<file path="src/rtl/sbox_sweep_pkg.sv">
// Shared definitions for the S-box sweep checker: default width, derived sizes
// and the sweep controller state encoding.
package sbox_sweep_pkg;

  localparam int SB_W = 6;
  localparam int N    = 1 << SB_W;
  localparam int CW   = SB_W + 1;

  typedef enum logic [1:0] {
    IDLE  = 2'd0,
    SWEEP = 2'd1,
    DONE  = 2'd2
  } state_t;

endpackage

</file>
<file path="src/rtl/sweep_table.sv">
// Response table: one synchronous write port, one registered read port.
// Storage has no reset so it maps onto distributed RAM; only the read register resets.
module sweep_table
  import sbox_sweep_pkg::*;
#(
  parameter int W = SB_W
) (
  input  logic         clk,
  input  logic         rst,
  input  logic         i_we,
  input  logic [W-1:0] i_wr_addr,
  input  logic [W-1:0] i_wr_data,
  input  logic [W-1:0] i_rd_addr,
  output logic [W-1:0] o_rd_data
);

  localparam int NE = 1 << W;

  logic [W-1:0] r_mem [NE];
  logic [W-1:0] r_rd_data;

  // Table write
  always_ff @(posedge clk) begin
    if (i_we) begin
      r_mem[i_wr_addr] <= i_wr_data;
    end
  end

  // Registered read port
  always_ff @(posedge clk or posedge rst) begin
    if (rst) begin
      r_rd_data <= {W{1'b0}};
    end else begin
      r_rd_data <= r_mem[i_rd_addr];
    end
  end

  assign o_rd_data = r_rd_data;

endmodule

</file>
<file path="config.mk">
export PLATFORM = asap7
export DESIGN_NAME = sweep_table
export DESIGN_NICKNAME = d
export VERILOG_FILES = /design/src/rtl/sbox_sweep_pkg.sv /design/src/rtl/sweep_table.sv
export SDC_FILE = /design/constraint.sdc
export NUM_CORES = 1
export LEC_CHECK = 0
export BUFFER_PORTS_ARGS = -buffer_cell BUFx4_ASAP7_75t_R
export CAP_MARGIN = 25
export CORE_UTILIZATION = 57
export CORNER = TC
export CTS_CLUSTER_SIZE = 40
export DETAILED_ROUTE_END_ITERATION = 16
export PLACE_DENSITY = 0.89
export REMOVE_ABC_BUFFERS = 1
export SLEW_MARGIN = 25
export SYNTH_ARGS = -nofsm -noshare
export SYNTH_HDL_FRONTEND = slang
export SYNTH_SLANG_ARGS = --single-unit
</file>
<file path="constraint.sdc">
# times in ps, capacitances in fF
create_clock -name clk -period 270 [get_ports clk]
set_input_delay 54 -clock clk [delete_from_list [all_inputs] [get_ports clk]]
set_output_delay 54 -clock clk [all_outputs]
set_load 3 [all_outputs]
</file>
==> results of run 1 <==
path summary, 6_finish.rpt:
path	cells past startpoint	end	slack [ps]	from
max	2	o_rd_data[1]	7	o_rd_data[1]$_DFF_PP0_
min	2	r_mem[52][4]$_DFFE_PP_	8	i_wr_data[4]
max reg2reg	6	o_rd_data[0]$_DFF_PP0_	14	r_mem[23][0]$_DFFE_PP_
min reg2reg	2	r_mem[60][2]$_DFFE_PP_	66	r_mem[60][2]$_DFFE_PP_
max in group asynchronous	4	o_rd_data[0]$_DFF_PP0_	232	rst
min in group asynchronous	4	o_rd_data[1]$_DFF_PP0_	14	rst
cell type report:
cell class                 count  area [µm²]
inverter                     184       8.092
tie                            6      0.2624
fill                        2082       175.6
tap                          158       4.607
multi-input combinational   1353       127.2
sequential                   390       114.2
clock buffer                  28       7.392
clock inverter                 8      0.6561
timing repair buffer         179       20.38
power by group through the flow:
stage | clock network (µW) | logic [µW] | registers, µW
global placement | 0 | 875 | 2430
detailed placement | 0 | 889 | 2430
finish | 1180 | 904 | 2380
global route | 1220 | 941 | 2390
floorplan | 0 | 685 | 2410
CTS | 1170 | 895 | 2380
cell families after synthesis:
group                  Yosys count  synth area share
buffers and inverters          372           0.08564
AND/OR/NAND/NOR                731            0.2472
flip-flops                     390            0.4327
AO/OA/AOI/OAI                  622            0.2343
other                            1         0.0001656
sequential cells by signal, indices dropped and copies added, names as in the netlist:
| signal | flops |
|---|---|
| r_mem | 384 |
| o_rd_data | 6 |
through the flow:
stage | setup slack (ps) | power (µW) | utilization | cells
4_1_cts | 7.122 | 4448 | 0.6169 | 2306
3_3_place_gp | -51.62 | 3307 | 0.5988 | 2267
2_1_floorplan | -77.94 | 3091 | - | 1933
3_5_place_dp | -50.43 | 3324 | 0.5988 | 2267
5_1_grt | 1.182 | 4546 | 0.6169 | 2306
6_report | 6.893 | 4459 | 0.6169 | 2306
cell usage in the layout (no fill, tap or decap), drive strengths merged, types with 11 or more instances in the layout:
master,synthesis,final
NOR2,183,183
OR5,30,30
AO33,12,12
OR4,11,11
INV,184,192
AND3,126,126
BUF,188,207
OA211,155,155
OA21,114,114
AO21,329,329
DFFHQN,384,384
NAND2,319,319
AND2,43,43
worst max-delay path, cell delays in order (launching register included):
cell,delay (ps)
DFFASRHQNx1_ASAP7_75t_R,72
INVx1_ASAP7_75t_R,16
BUFx4_ASAP7_75t_R,28
metal layers:
layer | GRT usage | routed length, µm | vias up
M1 | - | - | 7106
M2 | 0.2932 | 1944 | 10119
M4 | 0.02982 | 874 | 106
M7 | 0 | 0 | -
M5 | 0.01888 | 134 | 0
M3 | 0.2641 | 2937 | 1492
M6 | 0 | 0 | 0
==> PnR_summary.wiki, run 1 <==
{| class="wikitable"
! Metric !! Value
|-
| Tightest hold margin || 7.652 ps
|-
| Max-slew headroom || 0.6777
|-
| Total number of H-tree levels || 1
|-
| Count of buffers from port buffering || 26
|-
| Pin count of the biggest net entering global routing || 38
|-
| Kind of capture point of the worst setup path || output pin
|-
| Effective utilization at floorplan || 0.5760
|-
| Switching power of the nets || 1195 µW
|-
| Summed instance area of the synthesized netlist || 264.1 µm²
|-
| Setup violation total in the final timing report || 0
|-
| Number of DRC markers in iteration 0 || 577
|-
| Number of buffers created by CTS || 20
|-
| Actual transition at the worst max-transition pin || 103.1 ps
|-
| Biggest area contributors in the synthesized netlist || DFFHQNx1_ASAP7_75t_R (42%), AO21x1_ASAP7_75t_R (11%), NAND2x1_ASAP7_75t_R (11%), OA211x2_ASAP7_75t_R (6.8%), NOR2x1_ASAP7_75t_R (6.0%)
|-
| Status || finished clean
|-
| Detailed-routing iteration count for the pre-antenna-repair pass || 4
|-
| Routed wire length || 5890 µm
|-
| Leak || 0.2546 µW
|-
| Post-Route Setup TNS || 0 ps
|-
| Final worst path period share || 0.9745
|-
| Post-route DRC violation count || 0
|-
| Part of the power in combinational logic || 0.203
|-
| Source-to-sink clock delay at the later pin of the worst-skew pair || 95 ps
|-
| Nature of the critical path startpoint || flop
|-
| Routed wirelength normalized by instance count || 2.554 µm
|-
| Part of the Yosys area used for sequential elements || 0.4327
|-
| Share of layout cells above drive strength 1 || 0.2542
|-
| Finished Cell Area || about 280 µm²
|-
| Global Route Usage Sum || 0.1247
|-
| Avg Synthesized Cell Area || 0.1248 µm²
|-
| Switching power as a share of total power || 0.2680
|-
| First-pass GRT wire length || 8970 µm
|-
| Die Span X || between 20 and 25 µm
|-
| Share of Yosys cell area claimed by the top area cell type || 0.4241
|-
| Clock transition at the registers of the reported paths || 19 ps
|-
| Synth Register Bits || 390
|-
| Synth cell types || 31
|-
| Number of global-route vias before repair || 16864
|-
| Maxcap violations || 0
|-
| Classification of the worst setup path || flop to output pin
|-
| Worst ir drop on vdd || slightly below 10 mV
|-
| P&R area growth vs syn || 7.095%
|-
| Crit path time final || 263.1 ps
|-
| Worst EP required || around 220 ps
|-
| Layout Skew || 11.50 ps
|-
| CTS Buffer Depth || 3
|-
| Final hold violations || 0
|-
| Dpl cell area || between 200 and 300 µm²
|-
| Placed wire-length estimate after detailed placement || 4146 µm
|-
| Area of the die || 553.3 µm²
|-
| TritonCTS clock tree || done
|-
| Buffer count from post-CTS setup fixing || 0
|-
| Height of the die || approximately 24 µm
|-
| Most frequent cells after synthesis || DFFHQNx1_ASAP7_75t_R (384), AO21x1_ASAP7_75t_R (329), NAND2x1_ASAP7_75t_R (319)
|-
| Worst Path Arrival || 209 ps
|-
| Gate count after technology mapping || ~2100
|-
| Internal power || 3264 µW
|-
| Sinks on Clock Net || 390
|-
| Clk network pwr share || 0.264
|-
| Worst min-delay path category || primary input to flop
|-
| Number of warning messages in the yosys log || 1
|-
| Most used flip-flop cell after synthesis || DFFHQNx1_ASAP7_75t_R
|-
| Pwr/cell area || between 15000 and 20000 mW/mm²
|-
| # diodes || 0
|-
| Via count of the routed design || between 15000 and 20000
|-
| Post-route antenna net violation count || 0
|-
| # IOs || 27
|-
| Async set-or-reset flop fraction in the synthesized netlist || 0.01538
|-
| Area of the core region || 458.4 µm²
|-
| Cell chosen for the clock root || BUFx8_ASAP7_75t_R
|-
| Post-synthesis cell type with the largest combined area || DFFHQNx1_ASAP7_75t_R
|-
| Top fanout value on the critical path || 1
|-
| Cts-stage hold buffer count || 3
|-
| Cell with the most instances after synthesis || DFFHQNx1_ASAP7_75t_R
|-
| Final-report max-slew violation count || 0
|-
| Final RePlAce weighted congestion || 0.6152
|-
| Cells resized by post-CTS repair || 0
|-
| Leftover overflow at the end of global routing || 0
|-
| FP Rows || 79
|-
| Via density per instance || ~8.2
|-
| F_max || 3801 MHz
|-
| Share of power burned in registers || 0.533
|-
| RSZ-0062 raised after global routing || no
|-
| Count of nets after finishing || between 2000 and 2500
|}
Note: power is estimated with default switching activity, not from simulation.
==> run 2, diff against run 1 <==
- CTS_CLUSTER_DIAMETER: default -> 8
- PLACE_DENSITY: 0.89 -> 0.82
==> PnR_summary.wiki, run 2 (synthesis gave the netlist of run 1 again) <==
{| class="wikitable"
! Metric !! Value
|-
| CTS Buffer Depth || 3 (unchanged)
|-
| Worst Path Arrival || 208 ps (about the same)
|-
| Routed wirelength normalized by instance count || 2.636 µm (+3.2%)
|-
| Kind of capture point of the worst setup path || output pin
|-
| Commonest cells after routing, fill and taps aside || DFFHQNx1_ASAP7_75t_R (384), AO21x1_ASAP7_75t_R (329), NAND2x1_ASAP7_75t_R (319), NOR2x1_ASAP7_75t_R (182), INVx1_ASAP7_75t_R (181)
|-
| Leak || 0.2582 µW (+1.4%)
|-
| Pin count of the biggest net entering global routing || 39 (+2.6%)
|-
| Placed wire-length estimate after detailed placement || 4228 µm (+2.0%)
|-
| Origin of the worst min-delay path || i_wr_data[0]
|-
| Top fanout value on the critical path || 1 (unchanged)
|-
| Sinks on Clock Net || 390 (unchanged)
|-
| Cell chosen for the clock root || BUFx8_ASAP7_75t_R
|-
| Leftover overflow at the end of global routing || 0 (unchanged)
|-
| Clock transition at the registers of the reported paths || 17 ps (-2 ps)
|-
| Classification of the worst setup path || flop to output pin
|-
| FP Rows || 79 (unchanged)
|-
| Filler cell count || 2183 (+4.9%)
|-
| First-pass GRT wire length || 9244 µm (+3.1%)
|-
| Count of nets after finishing || 2160 (+0.23%)
|-
| Worst min-delay path category || primary input to flop
|-
| RSZ-0062 raised after global routing || no
|-
| Number of global-route vias before repair || 16809 (-0.33%)
|-
| Actual transition at the worst max-transition pin || 105.0 ps (+1.878 ps)
|-
| Final worst path period share || 0.9719 (-0.002597)
|-
| End of the worst hold path || r_mem[53][0]$_DFFE_PP_
|-
| Flop-to-flop setup slack || 8 ps (-6 ps)
|-
| Area of the core region || 458.4 µm² (unchanged)
|-
| Via count of the routed design || 18861 (+0.20%)
|-
| Layout Skew || 12.15 ps (+0.6555 ps)
|-
| Detailed-routing iteration count for the pre-antenna-repair pass || 5 (+1)
|-
| Setup violation total in the final timing report || 0 (unchanged)
|-
| Reg2Reg Capture Point || o_rd_data[0]$_DFF_PP0_
|-
| # IOs || 27 (unchanged)
|-
| Post-route DRC violation count || 0 (unchanged)
|-
| Crit path time final || 262.4 ps (-0.7011 ps)
|-
| Final-report max-slew violation count || 0 (unchanged)
|-
| Routed wire length || 6105 µm (+3.7%)
|-
| Number of buffers created by CTS || 25 (+25%)
|-
| Nature of the critical path startpoint || flop
|-
| Post-layout util || 0.6275 (+0.01065)
|-
| Source-to-sink clock delay at the later pin of the worst-skew pair || 101 ps (+6 ps)
|-
| Final RePlAce weighted congestion || 0.6402 (+4.1%)
|-
| Number of stages on the worst hold path || 2 (unchanged)
|-
| Maxcap violations || 0 (unchanged)
|-
| F_max || 3811 MHz (+0.27%)
|-
| Share of layout cells above drive strength 1 || 0.2581 (+0.003919)
|-
| Pwr/cell area || 16470 mW/mm² (+4.4%)
|-
| Register containing the most flip-flops in the final layout || r_mem
|-
| Leading cell type in the layout, fill and taps excluded || DFFHQNx1_ASAP7_75t_R
|-
| Worst EP required || 216 ps (about the same)
|-
| Total number of H-tree levels || 1 (unchanged)
|-
| Area of the die || 553.3 µm² (unchanged)
|-
| Final setup margin || 7.594 ps (+0.7011 ps)
|-
| Number of DRC markers in iteration 0 || 554 (-4.0%)
|-
| Global Route Usage Sum || 0.1293 (+0.004623)
|-
| Number of flip-flops under the largest register name || 384 (unchanged)
|-
| Worst ir drop on vdd || 9.314 mV (-4.6%)
|-
| TritonCTS clock tree || done
|-
| Max-slew headroom || 0.6718 (-0.005868)
|-
| Depth of the worst register-to-register path || 6 (unchanged)
|-
| Setup WS pre-CTS || -51.26 ps (-0.8279 ps)
|-
| Status || finished clean
|-
| Via density per instance || 8.144 (-0.23%)
|-
| Effective utilization at floorplan || 0.5760 (unchanged)
|-
| Final hold violations || 0 (unchanged)
|-
| Count of buffers from port buffering || 26 (unchanged)
|-
| Post-route antenna net violation count || 0 (unchanged)
|-
| P&R area growth vs syn || 8.945%
|-
| # diodes || 0 (unchanged)
|-
| Die Span X || 23.52 µm (unchanged)
|-
| Height of the die || 23.52 µm (unchanged)
|-
| Startpoint of the lowest-slack register-to-register path || r_mem[6][0]$_DFFE_PP_
|}
## run 2: cell types whose count changed in the layout (fill, tap and decap cells not counted), moves of 2 or more
cell,previous run,this run
BUFx6f_ASAP7_75t_R,70,67
BUFx3_ASAP7_75t_R,78,82
CKINVDCx6p67_ASAP7_75t_R,0,2
BUFx16f_ASAP7_75t_R,18,22
CKINVDCx14_ASAP7_75t_R,0,2
INVx3_ASAP7_75t_R,7,1
CKINVDCx12_ASAP7_75t_R,0,2
BUFx10_ASAP7_75t_R,3,1
INVx8_ASAP7_75t_R,0,2
## run 2: final cells by class
type,instances,area [µm²],area share
clock inverter,17,5.322,0.01850
tap,158,4.607,0.01602
tie,6,0.2624,0.0009123
multi-input combinational,1353,127.2,0.4420
inverter,184,8.106,0.02818
clock buffer,29,7.873,0.02737
timing repair buffer,179,20.11,0.06989
sequential,390,114.2,0.3971
## run 2: what timing repair did
item                                    CTS  global route
hold buffers                              3             0
resized for setup                         0             2
setup buffers                             0             0
endpoints found under the hold margin     7             0
endpoints found under the setup margin    0             2
## run 2: per-layer routing
| layer | wire length (µm) | vias up | global-route usage |
|---|---|---|---|
| M7 | 0 | - | 0 |
| M6 | 7 | 0 | 0 |
| M5 | 165 | 6 | 0.02443 |
| M4 | 866 | 141 | 0.03448 |
| M3 | 2993 | 1508 | 0.2699 |
| M2 | 2071 | 10085 | 0.3014 |
| M1 | - | 7121 | - |
## run 2: where the power goes
group	internal [µW]	total, µW	switching (µW)
Sequential	2170	2380	207
Clock	689	1450	762
Combinational	506	907	401
## run 2: worst max-delay path by stage
stage	startpoint	to	slack, ps	cells after the start
floorplan	i_rd_addr[0]	o_rd_data[0]$_DFF_PP0_	-78	6
global placement	i_rd_addr[1]	o_rd_data[0]$_DFF_PP0_	-52	8
detailed placement	i_rd_addr[1]	o_rd_data[0]$_DFF_PP0_	-51	8
CTS	o_rd_data[5]$_DFF_PP0_	o_rd_data[5]	3	2
global route	o_rd_data[4]$_DFF_PP0_	o_rd_data[4]	1	2
finish	o_rd_data[5]$_DFF_PP0_	o_rd_data[5]	8	2
## run 2: critical path, stage by stage, from the launching register on
cell                     delay, ps
DFFASRHQNx1_ASAP7_75t_R         71
INVx1_ASAP7_75t_R               18
BUFx4f_ASAP7_75t_R              22
## run 2: per-stage QoR
stage | instance area, µm² | hold slack (ps) | power, µW | std cells | TNS (ps)
3_5_place_dp | 274.2 | 65.13 | 3325 | 2267 | -436.0
5_1_grt | 287.7 | 2.206 | 4832 | 2316 | 0
4_1_cts | 287.6 | 5.855 | 4726 | 2316 | 0
2_1_floorplan | 249.8 | 45.55 | 3091 | 1933 | -3666
3_3_place_gp | 274.2 | 64.86 | 3314 | 2267 | -322.1
6_report | 287.7 | 7.093 | 4737 | 2316 | 0
==> run 3, diff against run 2 <==
- CORE_UTILIZATION: 57 -> 30
- CTS_CLUSTER_DIAMETER: 8 -> 20
- PLACE_DENSITY: 0.82 -> 0.52
==> PnR_summary.wiki, run 3 (synthesis gave the netlist of run 1 again) <==
{| class="wikitable"
! Metric !! Value
|-
| Part of the power in combinational logic || 0.220 (+0.028)
|-
| Routed wire length || 6632 µm (+8.6%)
|-
| Height of the die || 31.67 µm (+35%)
|-
| Layout Skew || 8.911 ps (-3.243 ps)
|-
| Final worst path period share || 0.9569 (-0.01495)
|-
| Final hold violations || 0 (unchanged)
|-
| Effective utilization at floorplan || 0.3032 (-0.2728)
|-
| Count of nets after finishing || 2150 (-0.46%)
|-
| Global Route Usage Sum || 0.07688 (-0.05245)
|-
| Post-route antenna net violation count || 0 (unchanged)
|-
| Post-layout util || 0.3237 (-0.3038)
|-
| FP Rows || 109 (+38%)
|-
| Routed wirelength normalized by instance count || 2.761 µm (+4.7%)
|-
| Switching power of the nets || 1125 µW (-18%)
|-
| Tightest hold margin || 8.946 ps (+1.853 ps)
|-
| Leading cell type in the layout, fill and taps excluded || DFFHQNx1_ASAP7_75t_R
|-
| Leftover overflow at the end of global routing || 0 (unchanged)
|-
| Via count of the routed design || 18342 (-2.8%)
|-
| GR Util M4 || 0.01002 (-0.02446)
|-
| Power Total || 4098 µW (-13%)
|-
| Detailed-routing iteration count for the pre-antenna-repair pass || 4 (-1)
|-
| Area of the core region || 870.9 µm² (+90%)
|-
| Cell chosen for the clock root || BUFx8_ASAP7_75t_R
|-
| Buffer count from post-CTS setup fixing || 0 (unchanged)
|-
| Post-route DRC violation count || 0 (unchanged)
|-
| Worst Path Arrival || 204 ps (-4 ps)
|-
| Sinks on Clock Net || 390 (unchanged)
|-
| Kind of capture point of the worst setup path || output pin
|-
| Status || finished clean
|-
| Share of layout cells above drive strength 1 || 0.2475 (-0.01058)
|-
| First-pass GRT wire length || 9625 µm (+4.1%)
|-
| Die Span X || 31.67 µm (+35%)
|-
| Via density per instance || 7.636 (-6.2%)
|-
| Commonest cells after routing, fill and taps aside || DFFHQNx1_ASAP7_75t_R (384), AO21x1_ASAP7_75t_R (329), NAND2x1_ASAP7_75t_R (319), INVx1_ASAP7_75t_R (182), NOR2x1_ASAP7_75t_R (182)
|-
| Worst min-delay path category || primary input to flop
|-
| Number of flip-flops under the largest register name || 384 (unchanged)
|-
| Leak || 0.2487 µW (-3.7%)
|-
| Maxcap violations || 0 (unchanged)
|-
| RSZ-0062 raised after global routing || no
|-
| Pwr/cell area || 14530 mW/mm² (-12%)
|-
| Global-route track usage on M2 || 0.1994 (-0.1020)
|-
| CTS Buffer Depth || 3 (unchanged)
|-
| M3 track demand over resource || 0.1551 (-0.1148)
|-
| P&R area growth vs syn || 6.769%
|-
| Top fanout value on the critical path || 1 (unchanged)
|-
| Source-to-sink clock delay at the later pin of the worst-skew pair || 88 ps (-13 ps)
|-
| Dpl cell area || 277.8 µm² (+1.3%)
|-
| Worst ir drop on vdd || 5.364 mV (-42%)
|-
| Classification of the worst setup path || flop to output pin
|-
| F_max || 3870 MHz (+1.6%)
|-
| Register containing the most flip-flops in the final layout || r_mem
|-
| Count of buffers from port buffering || 26 (unchanged)
|-
| Final-report max-slew violation count || 0 (unchanged)
|-
| Layer with the highest usage || M2
|-
| Pin count of the biggest net entering global routing || 45 (+15%)
|-
| Crit path time final || 258.4 ps (-4.036 ps)
|-
| Area of the die || 0.001003 mm² (+81%)
|-
| Actual transition at the worst max-transition pin || 92.30 ps (-12.72 ps)
|-
| Placed wire-length estimate after detailed placement || 4625 µm (+9.4%)
|-
| Max-slew headroom || 0.7116 (+0.03974)
|-
| Final RePlAce weighted congestion || 0.5892 (-8.0%)
|-
| Clk network pwr share || 0.205 (-0.101)
|-
| Share of power burned in registers || 0.575 (+0.073)
|-
| Worst EP required || 216 ps (about the same)
|-
| Switching power as a share of total power || 0.2746 (-0.01441)
|-
| Setup violation total in the final timing report || 0 (unchanged)
|-
| Number of DRC markers in iteration 0 || 405 (-27%)
|-
| Total placed cells including tap cells || 2384 (+5.2%)
|-
| Cts-stage hold buffer count || 3 (unchanged)
|-
| Total number of H-tree levels || 1 (unchanged)
|-
| Final cell count without fillers || 2402 (+3.7%)
|-
| # IOs || 27 (unchanged)
|-
| Nature of the critical path startpoint || flop
|-
| Flop-to-flop setup slack || 16 ps (+8 ps)
|-
| Internal power || 2972 µW (-12%)
|-
| Finished Cell Area || 281.9 µm² (-2.0%)
|-
| Cells resized by post-CTS repair || 0 (unchanged)
|-
| # diodes || 0 (unchanged)
|-
| Number of buffers created by CTS || 13 (-48%)
|-
| Number of global-route vias before repair || 15964 (-5.0%)
|-
| Clock transition at the registers of the reported paths || 26 ps (+9 ps)
|-
| TritonCTS clock tree || done
|}
[run 3: cell types whose count changed in the layout (fill, tap and decap cells not counted), moves of 2 or more]
cell | previous run | this run
BUFx6f_ASAP7_75t_R | 67 | 69
CKINVDCx14_ASAP7_75t_R | 2 | 0
BUFx16f_ASAP7_75t_R | 22 | 10
BUFx2_ASAP7_75t_R | 7 | 4
CKINVDCx12_ASAP7_75t_R | 2 | 0
INVx6_ASAP7_75t_R | 2 | 0
CKINVDCx6p67_ASAP7_75t_R | 2 | 0
[run 3: routing by layer]
metal,routed length (µm),part of all wire
M2,2938,0.44
M3,3153,0.48
M4,451,0.068
M5,88,0.013
M6,0,0
M7,0,0
[run 3: final cells by class]
class                      count  area [µm²]
clock buffer                  14       3.805
clock inverter                 1      0.1458
fill                        3953       589.0
inverter                     184       8.092
multi-input combinational   1353       127.2
sequential                   390       114.2
tap                          273       7.961
tie                            6      0.2624
timing repair buffer         181       20.27
[run 3: final timing paths]
| check | startpoint | endpoint | cells after the start |
|---|---|---|---|
| min in group asynchronous | rst | o_rd_data[0]$_DFF_PP0_ | 4 |
| max in group asynchronous | rst | o_rd_data[1]$_DFF_PP0_ | 4 |
| worst min register to register | r_mem[45][2]$_DFFE_PP_ | r_mem[45][2]$_DFFE_PP_ | 2 |
| worst max register to register | r_mem[7][0]$_DFFE_PP_ | o_rd_data[0]$_DFF_PP0_ | 6 |
| worst min-delay path | i_rd_addr[5] | o_rd_data[3]$_DFF_PP0_ | 2 |
| worst max-delay path | o_rd_data[4]$_DFF_PP0_ | o_rd_data[4] | 2 |
[run 3: power by group through the flow]
| stage | combinational, µW | sequential, µW | clock [µW] |
|---|---|---|---|
| floorplan | 685 | 2410 | 0 |
| global placement | 891 | 2430 | 0 |
| detailed placement | 895 | 2430 | 0 |
| CTS | 901 | 2360 | 850 |
| global route | 946 | 2370 | 890 |
| finish | 902 | 2360 | 838 |
[run 3: critical path, cell delays in order, from the launching register on]
cell                     delay [ps]
DFFASRHQNx1_ASAP7_75t_R          74
INVx1_ASAP7_75t_R                15
BUFx4_ASAP7_75t_R                28
[run 3: stage by stage]
stage          worst slack [ps]  TNS, ps
2_1_floorplan            -77.94    -3666
3_3_place_gp             -61.09   -686.4
3_5_place_dp             -65.18   -665.2
4_1_cts                   3.112        0
5_1_grt                   1.532        0
6_report                  11.63        0
